**src/rtl/f_rename_pkg.sv**
```systemverilog
// Shared rename definitions: architectural/physical address widths and the
// renamed-instruction field layout that FDispatch also decodes.
package f_rename_pkg;

    localparam int FPR_AW = 4;
    localparam int PRF_AW = 5;

    typedef struct packed {
        logic [FPR_AW-1:0] fd;
        logic              fd_wen0;
        logic              fd_wen1;
        logic [PRF_AW-1:0] fd_prf0;
        logic [PRF_AW-1:0] fd_prf1;
        logic [PRF_AW-1:0] fs_prf0;
        logic [PRF_AW-1:0] fs_prf1;
        logic [PRF_AW-1:0] ft_prf0;
        logic [PRF_AW-1:0] ft_prf1;
        logic              fs_use0;
        logic              fs_use1;
        logic              ft_use0;
        logic              ft_use1;
    } ren_fields_t;

    localparam int REN_FIELDS_W = $bits(ren_fields_t);

    // A destination half that is not written carries physical register 0.
    function automatic logic [PRF_AW-1:0] gate_prf(input logic wen, input logic [PRF_AW-1:0] prf);
        return wen ? prf : '0;
    endfunction

endpackage

```
**src/rtl/f_rename_slot.sv**
```systemverilog
// One payload register with a valid bit; used for the output stage and,
// when enabled, for the skid entry.
module f_rename_slot #(
    parameter int W = 8
) (
    input  logic         clk,
    input  logic         resetn,
    input  logic         flush,
    input  logic         set,
    input  logic         clr,
    input  logic [W-1:0] d,
    output logic         valid,
    output logic [W-1:0] q
);

    // NOTE: payload is reset as well as valid so every out_* field reads 0 after reset.
    always_ff @(posedge clk) begin
        if (!resetn) begin
            // NOTE: non-blocking assignments keep all state updates on the same edge.
            valid <= 1'b0;
            q     <= '0;
        end else begin
            if (flush)
                valid <= 1'b0;
            else if (set)
                valid <= 1'b1;
            else if (clr)
                valid <= 1'b0;

            if (set && !flush)
                q <= d;
        end
    end

endmodule

```
**src/rtl/f_rename.sv**
```systemverilog
// FP rename stage: allocates fd physical registers, captures fs/ft mappings
// and hands the renamed instruction to FDispatch. Option: F_RENAME_SKID_EN.
module f_rename
    import f_rename_pkg::*;
#(
    parameter int OP_W  = 8,
    parameter int TAG_W = 5
) (
    input  logic              clk,
    input  logic              resetn,
    input  logic              flush,

    input  logic              in_valid,
    output logic              in_ready,
    input  logic [OP_W-1:0]   in_op,
    input  logic [TAG_W-1:0]  in_tag,
    input  logic [FPR_AW-1:0] in_fd,
    input  logic              in_fd_wen0,
    input  logic              in_fd_wen1,
    input  logic [FPR_AW-1:0] in_fs,
    input  logic [FPR_AW-1:0] in_ft,
    input  logic              in_fs_use0,
    input  logic              in_fs_use1,
    input  logic              in_ft_use0,
    input  logic              in_ft_use1,

    output logic              frename_wen0,
    output logic              frename_wen1,
    output logic [FPR_AW-1:0] frename_waddr,
    input  logic              frename_busy,
    input  logic [PRF_AW-1:0] frename_prf0,
    input  logic [PRF_AW-1:0] frename_prf1,
    output logic [FPR_AW-1:0] frename_fs_addr,
    output logic [FPR_AW-1:0] frename_ft_addr,
    input  logic [PRF_AW-1:0] frename_fs_prf0,
    input  logic [PRF_AW-1:0] frename_fs_prf1,
    input  logic [PRF_AW-1:0] frename_ft_prf0,
    input  logic [PRF_AW-1:0] frename_ft_prf1,

    output logic              out_valid,
    input  logic              out_ready,
    output logic [OP_W-1:0]   out_op,
    output logic [TAG_W-1:0]  out_tag,
    output logic [FPR_AW-1:0] out_fd,
    output logic              out_fd_wen0,
    output logic              out_fd_wen1,
    output logic [PRF_AW-1:0] out_fd_prf0,
    output logic [PRF_AW-1:0] out_fd_prf1,
    output logic [PRF_AW-1:0] out_fs_prf0,
    output logic [PRF_AW-1:0] out_fs_prf1,
    output logic [PRF_AW-1:0] out_ft_prf0,
    output logic [PRF_AW-1:0] out_ft_prf1,
    output logic              out_fs_use0,
    output logic              out_fs_use1,
    output logic              out_ft_use0,
    output logic              out_ft_use1
);

    localparam int PW = OP_W + TAG_W + REN_FIELDS_W;

    logic          can_take;
    logic          accept;
    logic          out_set;
    logic          out_clr;
    logic [PW-1:0] out_d;
    logic [PW-1:0] out_q;
    logic [PW-1:0] in_pay;
    ren_fields_t   in_f;
    ren_fields_t   out_f;

    // Busy only matters when a destination half actually needs a register.
    assign in_ready = can_take & ~flush & ~(frename_busy & (in_fd_wen0 | in_fd_wen1));
    assign accept   = in_valid & in_ready;

    assign frename_wen0    = in_valid & can_take & ~flush & in_fd_wen0;
    assign frename_wen1    = in_valid & can_take & ~flush & in_fd_wen1;
    assign frename_waddr   = in_fd;
    assign frename_fs_addr = in_fs;
    assign frename_ft_addr = in_ft;

    always_comb begin
        in_f         = '0;
        in_f.fd      = in_fd;
        in_f.fd_wen0 = in_fd_wen0;
        in_f.fd_wen1 = in_fd_wen1;
        in_f.fd_prf0 = gate_prf(in_fd_wen0, frename_prf0);
        in_f.fd_prf1 = gate_prf(in_fd_wen1, frename_prf1);
        in_f.fs_prf0 = frename_fs_prf0;
        in_f.fs_prf1 = frename_fs_prf1;
        in_f.ft_prf0 = frename_ft_prf0;
        in_f.ft_prf1 = frename_ft_prf1;
        in_f.fs_use0 = in_fs_use0;
        in_f.fs_use1 = in_fs_use1;
        in_f.ft_use0 = in_ft_use0;
        in_f.ft_use1 = in_ft_use1;
    end

    assign in_pay = {in_op, in_tag, in_f};

`ifdef F_RENAME_SKID_EN
    logic          skid_valid;
    logic [PW-1:0] skid_q;
    logic          out_open;

    // The output register can take a new entry this cycle.
    assign out_open = ~out_valid | out_ready;
    assign can_take = ~skid_valid;

    // Skid is only ever filled while the output is stalled, so draining it
    // first preserves order; it is empty whenever a new accept happens.
    assign out_set = out_open & (skid_valid | accept);
    assign out_d   = skid_valid ? skid_q : in_pay;
    assign out_clr = out_ready;

    f_rename_slot #(.W(PW)) u_skid (
        .clk    (clk),
        .resetn (resetn),
        .flush  (flush),
        .set    (accept & ~out_open),
        .clr    (skid_valid & out_open),
        .d      (in_pay),
        .valid  (skid_valid),
        .q      (skid_q)
    );
`else
    assign can_take = ~out_valid | out_ready;
    assign out_set  = accept;
    assign out_d    = in_pay;
    assign out_clr  = out_ready;
`endif

    f_rename_slot #(.W(PW)) u_out (
        .clk    (clk),
        .resetn (resetn),
        .flush  (flush),
        .set    (out_set),
        .clr    (out_clr),
        .d      (out_d),
        .valid  (out_valid),
        .q      (out_q)
    );

    assign {out_op, out_tag, out_f} = out_q;

    assign out_fd      = out_f.fd;
    assign out_fd_wen0 = out_f.fd_wen0;
    assign out_fd_wen1 = out_f.fd_wen1;
    assign out_fd_prf0 = out_f.fd_prf0;
    assign out_fd_prf1 = out_f.fd_prf1;
    assign out_fs_prf0 = out_f.fs_prf0;
    assign out_fs_prf1 = out_f.fs_prf1;
    assign out_ft_prf0 = out_f.ft_prf0;
    assign out_ft_prf1 = out_f.ft_prf1;
    assign out_fs_use0 = out_f.fs_use0;
    assign out_fs_use1 = out_f.fs_use1;
    assign out_ft_use0 = out_f.ft_use0;
    assign out_ft_use1 = out_f.ft_use1;

endmodule

```
**config.mk**
```make
export PLATFORM = ihp-sg13g2
export DESIGN_NAME = f_rename
export DESIGN_NICKNAME = d
export VERILOG_FILES = /design/src/rtl/f_rename_pkg.sv /design/src/rtl/f_rename_slot.sv /design/src/rtl/f_rename.sv
export SDC_FILE = /design/constraint.sdc
export NUM_CORES = 1
export LEC_CHECK = 0
export BUFFER_PORTS_ARGS = -buffer_cell sg13g2_buf_2
export CORE_ASPECT_RATIO = 0.75
export CORE_MARGIN = 35
export CORE_UTILIZATION = 50
export CTS_CLUSTER_SIZE = 6
export DETAILED_ROUTE_END_ITERATION = 8
export PLACE_DENSITY_LB_ADDON = 0.3
export REMOVE_ABC_BUFFERS = 1
export SKIP_LAST_GASP = 1
export SYNTH_ARGS = -nofsm -noshare
export SYNTH_HDL_FRONTEND = slang
export SYNTH_HIERARCHICAL = 1
export SYNTH_SLANG_ARGS = --single-unit
```
**constraint.sdc**
```tcl
create_clock -name clk -period 1.1 [get_ports clk]
set_input_delay 0 -clock clk [delete_from_list [all_inputs] [get_ports clk]]
set_output_delay 0 -clock clk [all_outputs]
set_load 0.03 [all_outputs]
```
==> flow_summary_export.csv, run 1 <==
group,metric,value,unit
cts,cts_tree,"built",
run,maxCapViolCount,0,
placed_design,place_area,6650,um^2
synthesis,synth_area,5330,um^2
layout,fin_nets,535,
detailed_routing,viasPerCell,4.64,
power,power_density,553,nW/um^2
timing,tightest_slew,0.121,ns
floorplan,io_pins,136,
timing,finalHoldViolations,0,
cts,clk_pin_slew_worst_paths,0.05,ns
placed_design,dp_hpwl,10600,um
outcome,status,"finished clean",
detailed_routing,drtIter0Drc,101,
timing,final-setup-viol-count,0,
global_route,grt_use_total,0.0522,
timing,rsz0062_at_grt,"yes",
placed_design,place_ws,0.0151,ns
synthesis,yosysWarnings,4,
synthesis,ys_ff_latch,54,
layout,stdcell_count,468,
floorplan,nWellTaps,0,
detailed_routing,wl_per_cell,26.2,um
cts,cts_num_sinks,54,
placed_design,placedCellCount,448,
placed_design,io_buffers,119,
timing,finalCritPeriodShare,0.983,
synthesis,synth.area.top_cells,"dfrbpq_1 50%, and2_1 20%, mux2_1 17%",
worst_hold_path,hold_path_class,"in2out",
cts,htreeDepth,3,
timing,timing.final.ws_setup,0.0185,ns
detailed_routing,dr.pass1.iters,4,
global_route,gr-total-overflow,0,
power,p_leak,225,nW
detailed_routing,metal3_length,6070,um
global_route,grt_max_degree,9,
floorplan,rows,22,
global_route,grt_pass1_vias,2336,
setup_path,worstSetupPathType,"reg2reg",
detailed_routing,wl_metal4,36,um
synthesis,synth_top_area_cell,"dfrbpq_1",
placed_design,gp_congestion,0.548,
layout,design_area,6930,um^2
cts,clock_latency,0.23,ns
cts,cts_made_buffers,9,
synthesis,avgSynthCellArea,19.7,um^2
synthesis,synth_cells,270,
synthesis,seq_area_frac_synth,0.497,
detailed_routing,drc,0,
layout,drive_above_1_share,0.310,
setup_path,required,1.22,ns
timing,min_period,1.08,ns
layout,layout_commonest_cell,"buf_2",
detailed_routing,wl_metal2,6150,um
cts,clockRootBuffer,"buf_4",
timing,clock_skew,0.00234,ns
cts,cts.path.max_buffers,2,
global_route,antenna_found_initial,0,
setup_path,end_kind,"flip-flop",
floorplan,design.die.area,30100,um^2
floorplan,die_w,189,um
timing,fin_tns_setup,0,ns
timing,maxSlewViolCount,0,
layout,layout_common_cells,"123 x buf_2, 116 x and2_1, 54 x dfrbpq_1, 54 x tiehi, 50 x mux2_1",
timing,clock.fmax,0.925,GHz
timing,drv_fanout,0,
power,vdd_drop_max,15.1,mV
layout,antennaDiodeCount,0,
floorplan,start_util,0.538,
setup_path,path_max_fanout,8,
timing,relSlewSlack,0.952,
setup_path,arrival,1.20,ns
detailed_routing,postRouteAntennaNets,0,
layout,syn_to_final_growth,30.1,%
synthesis,yosysTopAreaCellShare,0.497,
synthesis,ys_types,18,
floorplan,die_y,159,um
setup_path,start_kind,"flip-flop",
floorplan,core,9900,um^2
detailed_routing,detail_route.wirelength,12300,um
global_route,grt_pass1_wl,17200,um
detailed_routing,via_count,2173,
[report_power, final]
part / total (mW) / internal, mW / switching [mW]
combinational: 0.414 / 0.215 / 0.199
clock: 0.696 / 0.307 / 0.389
sequential: 2.72 / 2.70 / 0.0148
total: 3.83 / 3.23 / 0.602
[cell usage after synthesis (all sizes together)]
| library cell | n |
|---|---|
| inv | 4 |
| buf | 30 |
| and3 | 1 |
| and2 | 116 |
| and4 | 1 |
| nor2b | 2 |
| nor3 | 2 |
| tiehi | 1 |
| mux2 | 53 |
| o21ai | 1 |
| dfrbpq | 54 |
| a21oi | 1 |
| nand2b | 4 |
[through the flow]
step / util / hold slack (ns) / power, mW
3_5_place_dp: 0.672 / 0.000423 / 3.16
4_1_cts: 0.690 / 0.000423 / 3.85
5_1_grt: 0.700 / 0.000391 / 3.95
2_1_floorplan: - / 0 / 2.95
6_report: 0.700 / 0.000176 / 3.83
3_3_place_gp: 0.672 / 0.000423 / 3.15
[critical path, cell delays in order, from the launching register on]
cell and delay (ns):
dfrbpq_1 0.19, nand2b_1 0.05, and4_1 0.17, nor2b_2 0.17, buf_4 0.15, buf_8 0.09, mux2_1 0.16
[worst paths after layout]
check	start	to	slack [ns]	depth (start not counted)
setup / recovery	u_out/valid$_SDFFE_PP0P_	u_out/q[17]$_SDFFE_PN0P_	0.02	6
hold / removal	in_fs[0]	frename_fs_addr[0]	0.0002	0
setup reg to reg	u_out/valid$_SDFFE_PP0P_	u_out/q[17]$_SDFFE_PN0P_	0.02	6
hold reg to reg	u_out/q[20]$_SDFFE_PN0P_	u_out/q[20]$_SDFFE_PN0P_	0.38	2
[sequential cells by signal (all words and copies together) (netlist names)]
| signal | count |
|---|---|
| u_out/q | 53 |
| u_out/valid | 1 |
[routing by layer]
| layer | global-route usage | part of all wire | vias up |
|---|---|---|---|
| Metal4 | 0 | 0.0029 | 0 |
| Metal3 | 0.0967 | 0.50 | 10 |
| Metal2 | 0.113 | 0.50 | 930 |
| Metal1 | - | - | 1233 |
| Metal5 | 0 | 0 | - |
[repair_timing]
action	in CTS	in global routing
endpoints found under the setup margin	0	27
setup buffers	0	4
endpoints found under the hold margin	1	3
resized for setup	0	4
hold buffers	2	3
[cell families after synthesis]
logic type | share of synthesized area
other cells | 0.00136
flops | 0.497
buf+inv | 0.0998
simple gates | 0.217
mux | 0.182
compound gates | 0.00341
[layout make-up]
class	count	area, um^2
inverters	4	21.8
flip-flops and latches	54	2650
clock inverters	2	10.9
repair buffers	164	1590
clock buffers	9	131
fillers	509	2970
tie cells	54	392
multi-input cells	181	2140
Note: power is estimated with default switching activity, not from simulation.
==> run 2, diff against run 1 <==
--- a/config.mk
+++ b/config.mk
@@ -11,9 +11,10 @@
 export CORE_UTILIZATION = 50
 export CTS_CLUSTER_SIZE = 6
 export DETAILED_ROUTE_END_ITERATION = 8
-export PLACE_DENSITY_LB_ADDON = 0.3
+export PLACE_DENSITY_LB_ADDON = 0.1
 export REMOVE_ABC_BUFFERS = 1
 export SKIP_LAST_GASP = 1
+export SLEW_MARGIN = 5
 export SYNTH_ARGS = -nofsm -noshare
 export SYNTH_HDL_FRONTEND = slang
 export SYNTH_HIERARCHICAL = 1
==> flow_summary_export.csv, run 2 (synthesis results as in run 1) <==
group,metric,value,unit
timing,clock_skew,0.00364,ns
cts,clock_latency,0.24,ns
setup_path,arrival,1.16,ns
timing,rsz0062_at_grt,"yes",
cts,cts.path.max_buffers,2,
placed_design,io_buffers,119,
setup_path,path_max_fanout,8,
cts,htreeDepth,3,
detailed_routing,drc,0,
cts,clockRootBuffer,"buf_4",
timing,clock.fmax,0.962,GHz
power,vdd_drop_max,6.14,mV
layout,regArea,2650,um^2
global_route,grt_max_degree,9,
power,switching_share,0.160,
layout,antennaDiodeCount,0,
timing,maxSlewViolCount,0,
setup_path,start_kind,"flip-flop",
floorplan,start_util,0.538,
placed_design,placedCellCount,446,
timing,relSlewSlack,0.943,
placed_design,gp_congestion,0.551,
layout,design_area,7180,um^2
worst_hold_path,worst_hold_path.num_cells,0,
timing,final-setup-viol-count,0,
global_route,grt_use_total,0.0530,
timing,tightest_slew,0.143,ns
cts,cts_tree,"built",
placed_design,place_area,6620,um^2
layout,stdcell_count,486,
cts,cts_made_buffers,9,
detailed_routing,drtIter0Drc,95,
placed_design,dp_hpwl,10500,um
timing,finalHoldViolations,0,
detailed_routing,dr.pass1.iters,4,
outcome,status,"finished clean",
global_route,grt.busiest_layer,"Metal2",
power,fin_total_pwr,3.87,mW
run,maxCapViolCount,0,
setup_path,end_kind,"flip-flop",
detailed_routing,via_count,2194,
layout,final_core_util,0.726,
floorplan,die_y,159,um
power,p_leak,222,nW
power,intPower,3.25,mW
timing,finalCritPeriodShare,0.945,
floorplan,io_pins,136,
layout,syn_to_final_growth,34.9,%
layout,layout_common_cells,"121 x buf_2, 116 x and2_1, 54 x dfrbpq_1, 54 x tiehi, 50 x mux2_1",
floorplan,design.die.area,30100,um^2
cts,cts_num_sinks,54,
setup_path,worstSetupPathType,"reg2reg",
floorplan,die_w,189,um
setup_path,reg2reg_depth,6,
layout,fill_cells,456,
layout,largest_reg_flops,53,
power,p_comb_frac,0.115,
cts,clk_pin_slew_worst_paths,0.05,ns
global_route,grtUsagemetal4,0,
global_route,grtUsagemetal3,0.0923,
detailed_routing,postRouteAntennaNets,0,
global_route,grt_pass1_wl,17300,um
floorplan,rows,22,
timing,min_period,1.04,ns
layout,largest_register,"u_out/q",
power,p_sw,0.618,mW
setup_path,required,1.22,ns
layout,reg_top3,"u_out/q x53, u_out/valid x1",
power,power_density,539,nW/um^2
floorplan,nWellTaps,0,
layout,drive_above_1_share,0.294,
timing,drv_fanout,0,
layout,layout_commonest_cell,"buf_2",
layout,multiInputGateArea,2140,um^2
power,clkPwrFrac,0.182,
floorplan,core,9900,um^2
global_route,antenna_found_initial,0,
detailed_routing,detail_route.wirelength,12500,um
worst_hold_path,hold_path_class,"in2out",
global_route,grt_pass1_vias,2360,
detailed_routing,viasPerCell,4.51,
global_route,gr-total-overflow,0,
detailed_routing,wl_per_cell,25.8,um
global_route,use_metal2,0.123,
power,power_frac_seq,0.702,
timing,fin_tns_setup,0,ns
layout,fin_nets,553,
[run 2: changes by cell type in the layout (fill, tap and decap cells not counted), sizes merged]
| cell | previous run | this run |
|---|---|---|
| buf | 168 | 172 |
| dlygate4sd3 | 5 | 19 |
[run 2: path summary, 6_finish.rpt]
check	start	end	slack [ns]
setup / recovery	u_out/valid$_SDFFE_PP0P_	u_out/q[49]$_SDFFE_PN0P_	0.06
hold / removal	in_fs[0]	frename_fs_addr[0]	0.0002
setup reg to reg	u_out/valid$_SDFFE_PP0P_	u_out/q[49]$_SDFFE_PN0P_	0.06
hold reg to reg	u_out/q[13]$_SDFFE_PN0P_	u_out/q[13]$_SDFFE_PN0P_	0.38
[run 2: power groups by stage]
stage	registers [mW]	logic (mW)	clock network, mW
detailed placement	2.76	0.396	0
finish	2.72	0.447	0.706
global placement	2.76	0.389	0
floorplan	2.80	0.153	0
global route	2.72	0.484	0.790
CTS	2.72	0.401	0.734
[run 2: metrics by stage]
step / hold slack (ns) / worst slack (ns)
after global placement: 0.000423 / 0.0184
after CTS: 0.000423 / -0.00256
after detailed placement: 0.000423 / -0.00536
final: 0.000176 / 0.0608
after global routing: 0.000157 / -0.00852
after floorplan: 0 / -0.714
[run 2: area by class of cell]
type                       count  share of cell area
clock inverter                 2             0.00152
sequential                    54               0.368
tie                           54              0.0546
timing repair buffer         182               0.256
inverter                       4             0.00303
multi-input combinational    181               0.298
clock buffer                   9              0.0182
[run 2: timing repair]
action,4_1_cts,5_1_grt
setup endpoints to repair,2,20
gates resized for setup,0,8
hold buffers,2,17
pin swaps,0,1
setup buffers,0,10
hold endpoints to repair,1,17
[run 2: worst max-delay path, stage by stage, from the launching register on]
cell and delay [ns]:
dfrbpq_1 0.18, nand2b_1 0.04, and4_1 0.14, nor2b_2 0.18
buf_8 0.12, buf_8 0.09, mux2_2 0.17
[run 2: metal layers]
metal / up-vias / share of wire / wire length, um
Metal5: - / 0 / 0
Metal3: 6 / 0.45 / 5670
Metal1: 1273 / - / -
Metal4: 0 / 0.0048 / 60
Metal2: 915 / 0.54 / 6810
==> run 3, diff against run 2 <==
--- a/config.mk
+++ b/config.mk
@@ -5,14 +5,16 @@
 export SDC_FILE = /design/constraint.sdc
 export NUM_CORES = 1
 export LEC_CHECK = 0
+export ABC_AREA = 1
 export BUFFER_PORTS_ARGS = -buffer_cell sg13g2_buf_2
 export CORE_ASPECT_RATIO = 0.75
 export CORE_MARGIN = 35
-export CORE_UTILIZATION = 50
+export CORE_UTILIZATION = 52
 export CTS_CLUSTER_SIZE = 6
 export DETAILED_ROUTE_END_ITERATION = 8
 export PLACE_DENSITY_LB_ADDON = 0.1
 export REMOVE_ABC_BUFFERS = 1
+export SETUP_SLACK_MARGIN = 0.2
 export SKIP_LAST_GASP = 1
 export SLEW_MARGIN = 5
 export SYNTH_ARGS = -nofsm -noshare
==> flow_summary_export.csv, run 3 <==
group,metric,value,unit
layout,fill_cells,482,
power,p_sw,0.800,mW
synthesis,synth_area,6450,um^2
setup_path,path_cells,"nand2_2 > nand3_1 > nor2_2 > inv_4 > nor2_2 > buf_8 > buf_16 > nand2b_2 > nor2b_2",
cts,clk_pin_slew_worst_paths,0.05,ns
outcome,status,"finished, violations left",
worst_hold_path,min-delay-start,"in_fs[0]",
timing,timing.final.ws_setup,-0.0358,ns
synthesis,synth.area.top_cells,"dfrbpq_1 41%, nand2_2 17%, nand2b_2 11%",
global_route,grt_pass1_vias,2868,
timing,final-setup-viol-count,52,
synthesis,synth_cells,390,
run,maxCapViolCount,0,
floorplan,core,11600,um^2
timing,maxSlewViolCount,0,
setup_path,crit_slowest_cell,"dfrbpq_2",
timing,min_period,1.14,ns
synthesis,seq_area_frac_synth,0.410,
setup_path,reg2reg_depth,9,
layout,layout_commonest_cell,"buf_2",
synthesis,post-synth-top-count-cell,"nand2_2",
outcome,violations,"negative setup slack",
power,power_density,476,nW/um^2
cts,htreeDepth,3,
timing,clock_skew,0.00537,ns
floorplan,rows,24,
synthesis,yosys-top-cells-count,"102 x nand2_2, 67 x inv_1, 54 x dfrbpq_1, 50 x nand2b_2, 50 x nor2b_2",
floorplan,io_pins,136,
cts,cts.path.max_buffers,2,
layout,antennaDiodeCount,0,
layout,largest_register,"u_out/q",
timing,drv_fanout,0,
power,p_comb_frac,0.180,
detailed_routing,drtIter0Drc,126,
synthesis,avgSynthCellArea,16.5,um^2
power,intPower,3.47,mW
setup_path,rrSetupSlack,-0.04,ns
placed_design,placedCellCount,565,
placed_design,gp_congestion,0.526,
power,clkPwrFrac,0.172,
floorplan,design.die.area,33100,um^2
global_route,grt_pass1_wl,21200,um
detailed_routing,drc,0,
synthesis,yosysTopAreaCellShare,0.410,
timing,rsz0062_at_grt,"yes",
setup_path,r2r-end,"u_out/q[12]$_SDFFE_PN0P_",
synthesis,yosysWarnings,4,
worst_hold_path,hold_path_class,"in2out",
detailed_routing,postRouteAntennaNets,0,
layout,layout_common_cells,"123 x buf_2, 102 x nand2_2, 69 x inv_1, 54 x tiehi, 53 x dfrbpq_1",
timing,finalHoldViolations,0,
setup_path,path_max_fanout,8,
cts,cts_made_buffers,9,
cts,clockRootBuffer,"buf_4",
power,p_leak,256,nW
timing,tightest_slew,0.240,ns
floorplan,nWellTaps,0,
worst_hold_path,worst_hold_path.num_cells,0,
timing,fin_tns_setup,-1.07,ns
synthesis,ys_ff_latch,54,
detailed_routing,wl_per_cell,22.9,um
setup_path,worstSetupPathType,"reg2reg",
placed_design,io_buffers,119,
power,power_frac_seq,0.648,
layout,fin_nets,701,
power,vdd_drop_max,6.71,mV
setup_path,arrival,1.26,ns
floorplan,die_y,166,um
power,fin_total_pwr,4.27,mW
layout,stdcell_count,634,
setup_path,end_kind,"flip-flop",
setup_path,required,1.23,ns
synthesis,synth_top_area_cell,"dfrbpq_1",
worst_hold_path,worstHoldEndpoint,"frename_fs_addr[0]",
layout,drive_above_1_share,0.580,
cts,cts_num_sinks,54,
global_route,grt_max_degree,9,
layout,design_area,8980,um^2
setup_path,critPathMostFrequentCell,"nor2_2",
layout,reg_top3,"u_out/q x53, u_out/valid x1",
detailed_routing,via_count,2791,
floorplan,start_util,0.555,
timing,relSlewSlack,0.904,
floorplan,die_w,199,um
power,switching_share,0.187,
global_route,antenna_found_initial,0,
setup_path,start_kind,"flip-flop",
layout,largest_reg_flops,53,
detailed_routing,detail_route.wirelength,14500,um
detailed_routing,viasPerCell,4.40,
cts,clock_latency,0.24,ns
cts,cts_tree,"built",
layout,syn_to_final_growth,39.2,%
synthesis,ys_types,20,
placed_design,dp_hpwl,11200,um
global_route,gr-total-overflow,0,
global_route,grt_use_total,0.0577,
setup_path,regToRegStartpoint,"u_out/valid$_SDFFE_PP0P_",
detailed_routing,dr.pass1.iters,4,
synthesis,synth_flop_cell,"dfrbpq_1",
timing,finalCritPeriodShare,1.03,
placed_design,place_area,7720,um^2
timing,clock.fmax,0.880,GHz
setup_path,max_stage_delay,0.19,ns
==> run 3: cell types whose count changed in the layout (fill, tap and decap cells not counted), sizes merged, moves of 5 or more <==
cell / change
nand2b: +50
mux2: -53
inv: +66
dlygate4sd3: +22
buf: +6
nor2b: +51
nor2: +5
and2: -116
nand2: +120
==> run 3: metrics by stage <==
| step | setup WS, ns | util | hold slack [ns] |
|---|---|---|---|
| floorplan | -0.792 | - | 0 |
| global placement | 0.0249 | 0.664 | 0.000423 |
| detailed placement | -0.0706 | 0.664 | 0.000423 |
| CTS | -0.00611 | 0.754 | 0.000423 |
| global route | -0.113 | 0.772 | -0.000689 |
| finish | -0.0358 | 0.772 | 0.000176 |
==> run 3: critical path, delay by kind of cell (launching register included) <==
| kind | cells | cell delay [ns] |
|---|---|---|
| buffers and inverters | 3 | 0.27 |
| flip-flops | 1 | 0.19 |
| AND/OR/NAND/NOR | 6 | 0.56 |
==> run 3: layout make-up <==
| type | count | area, um^2 | share of cell area |
|---|---|---|---|
| Multi-Input combinational cell | 235 | 2740 | 0.306 |
| Timing Repair Buffer | 210 | 2660 | 0.296 |
| Sequential cell | 54 | 2650 | 0.295 |
| Inverter | 70 | 394 | 0.0439 |
| Tie cell | 54 | 392 | 0.0437 |
| Clock buffer | 9 | 131 | 0.0146 |
| Clock inverter | 2 | 10.9 | 0.00121 |
==> run 3: timing repair <==
item | 4_1_cts | 5_1_grt
gates cloned | 0 | 0
resized for setup | 21 | 11
setup buffers | 13 | 4
endpoints found under the setup margin | 55 | 55
pin swaps | 4 | 1
hold buffers | 34 | 7
endpoints found under the hold margin | 32 | 7
==> run 3: power groups by stage <==
stage / registers, mW / logic (mW) / clock network (mW)
detailed placement: 2.81 / 0.632 / 0
global placement: 2.80 / 0.623 / 0
floorplan: 2.88 / 0.304 / 0
global route: 2.77 / 0.831 / 0.837
finish: 2.77 / 0.771 / 0.735
CTS: 2.77 / 0.744 / 0.768
==> run 3: worst max path at each step <==
stage | start | to | slack, ns | cells after the start
after floorplan | u_out/valid$_SDFFE_PP0P_ | u_out/q[47]$_SDFFE_PN0P_ | -0.79 | 7
after global placement | u_out/valid$_SDFFE_PP0P_ | u_out/q[40]$_SDFFE_PN0P_ | 0.02 | 10
after detailed placement | u_out/valid$_SDFFE_PP0P_ | u_out/q[40]$_SDFFE_PN0P_ | -0.07 | 10
after CTS | u_out/valid$_SDFFE_PP0P_ | u_out/q[40]$_SDFFE_PN0P_ | -0.006 | 10
after global routing | u_out/valid$_SDFFE_PP0P_ | u_out/q[40]$_SDFFE_PN0P_ | -0.11 | 10
final | u_out/valid$_SDFFE_PP0P_ | u_out/q[12]$_SDFFE_PN0P_ | -0.04 | 9
==> run 3: per-layer routing <==
layer   share of wire  vias up  track usage  routed length, um
Metal2           0.57     1190        0.147               8320
Metal1              -     1571            -                  -
Metal5              0        -            0                  0
Metal4         0.0096        0            0                139
Metal3           0.42       30       0.0893               6030
==> run 3: cell families after synthesis <==
kind of cell / synth area share
AND/OR/NAND/NOR: 0.421
buffers and inverters: 0.165
flip-flops: 0.410
AO/OA/AOI/OAI: 0.00281
other: 0.00113
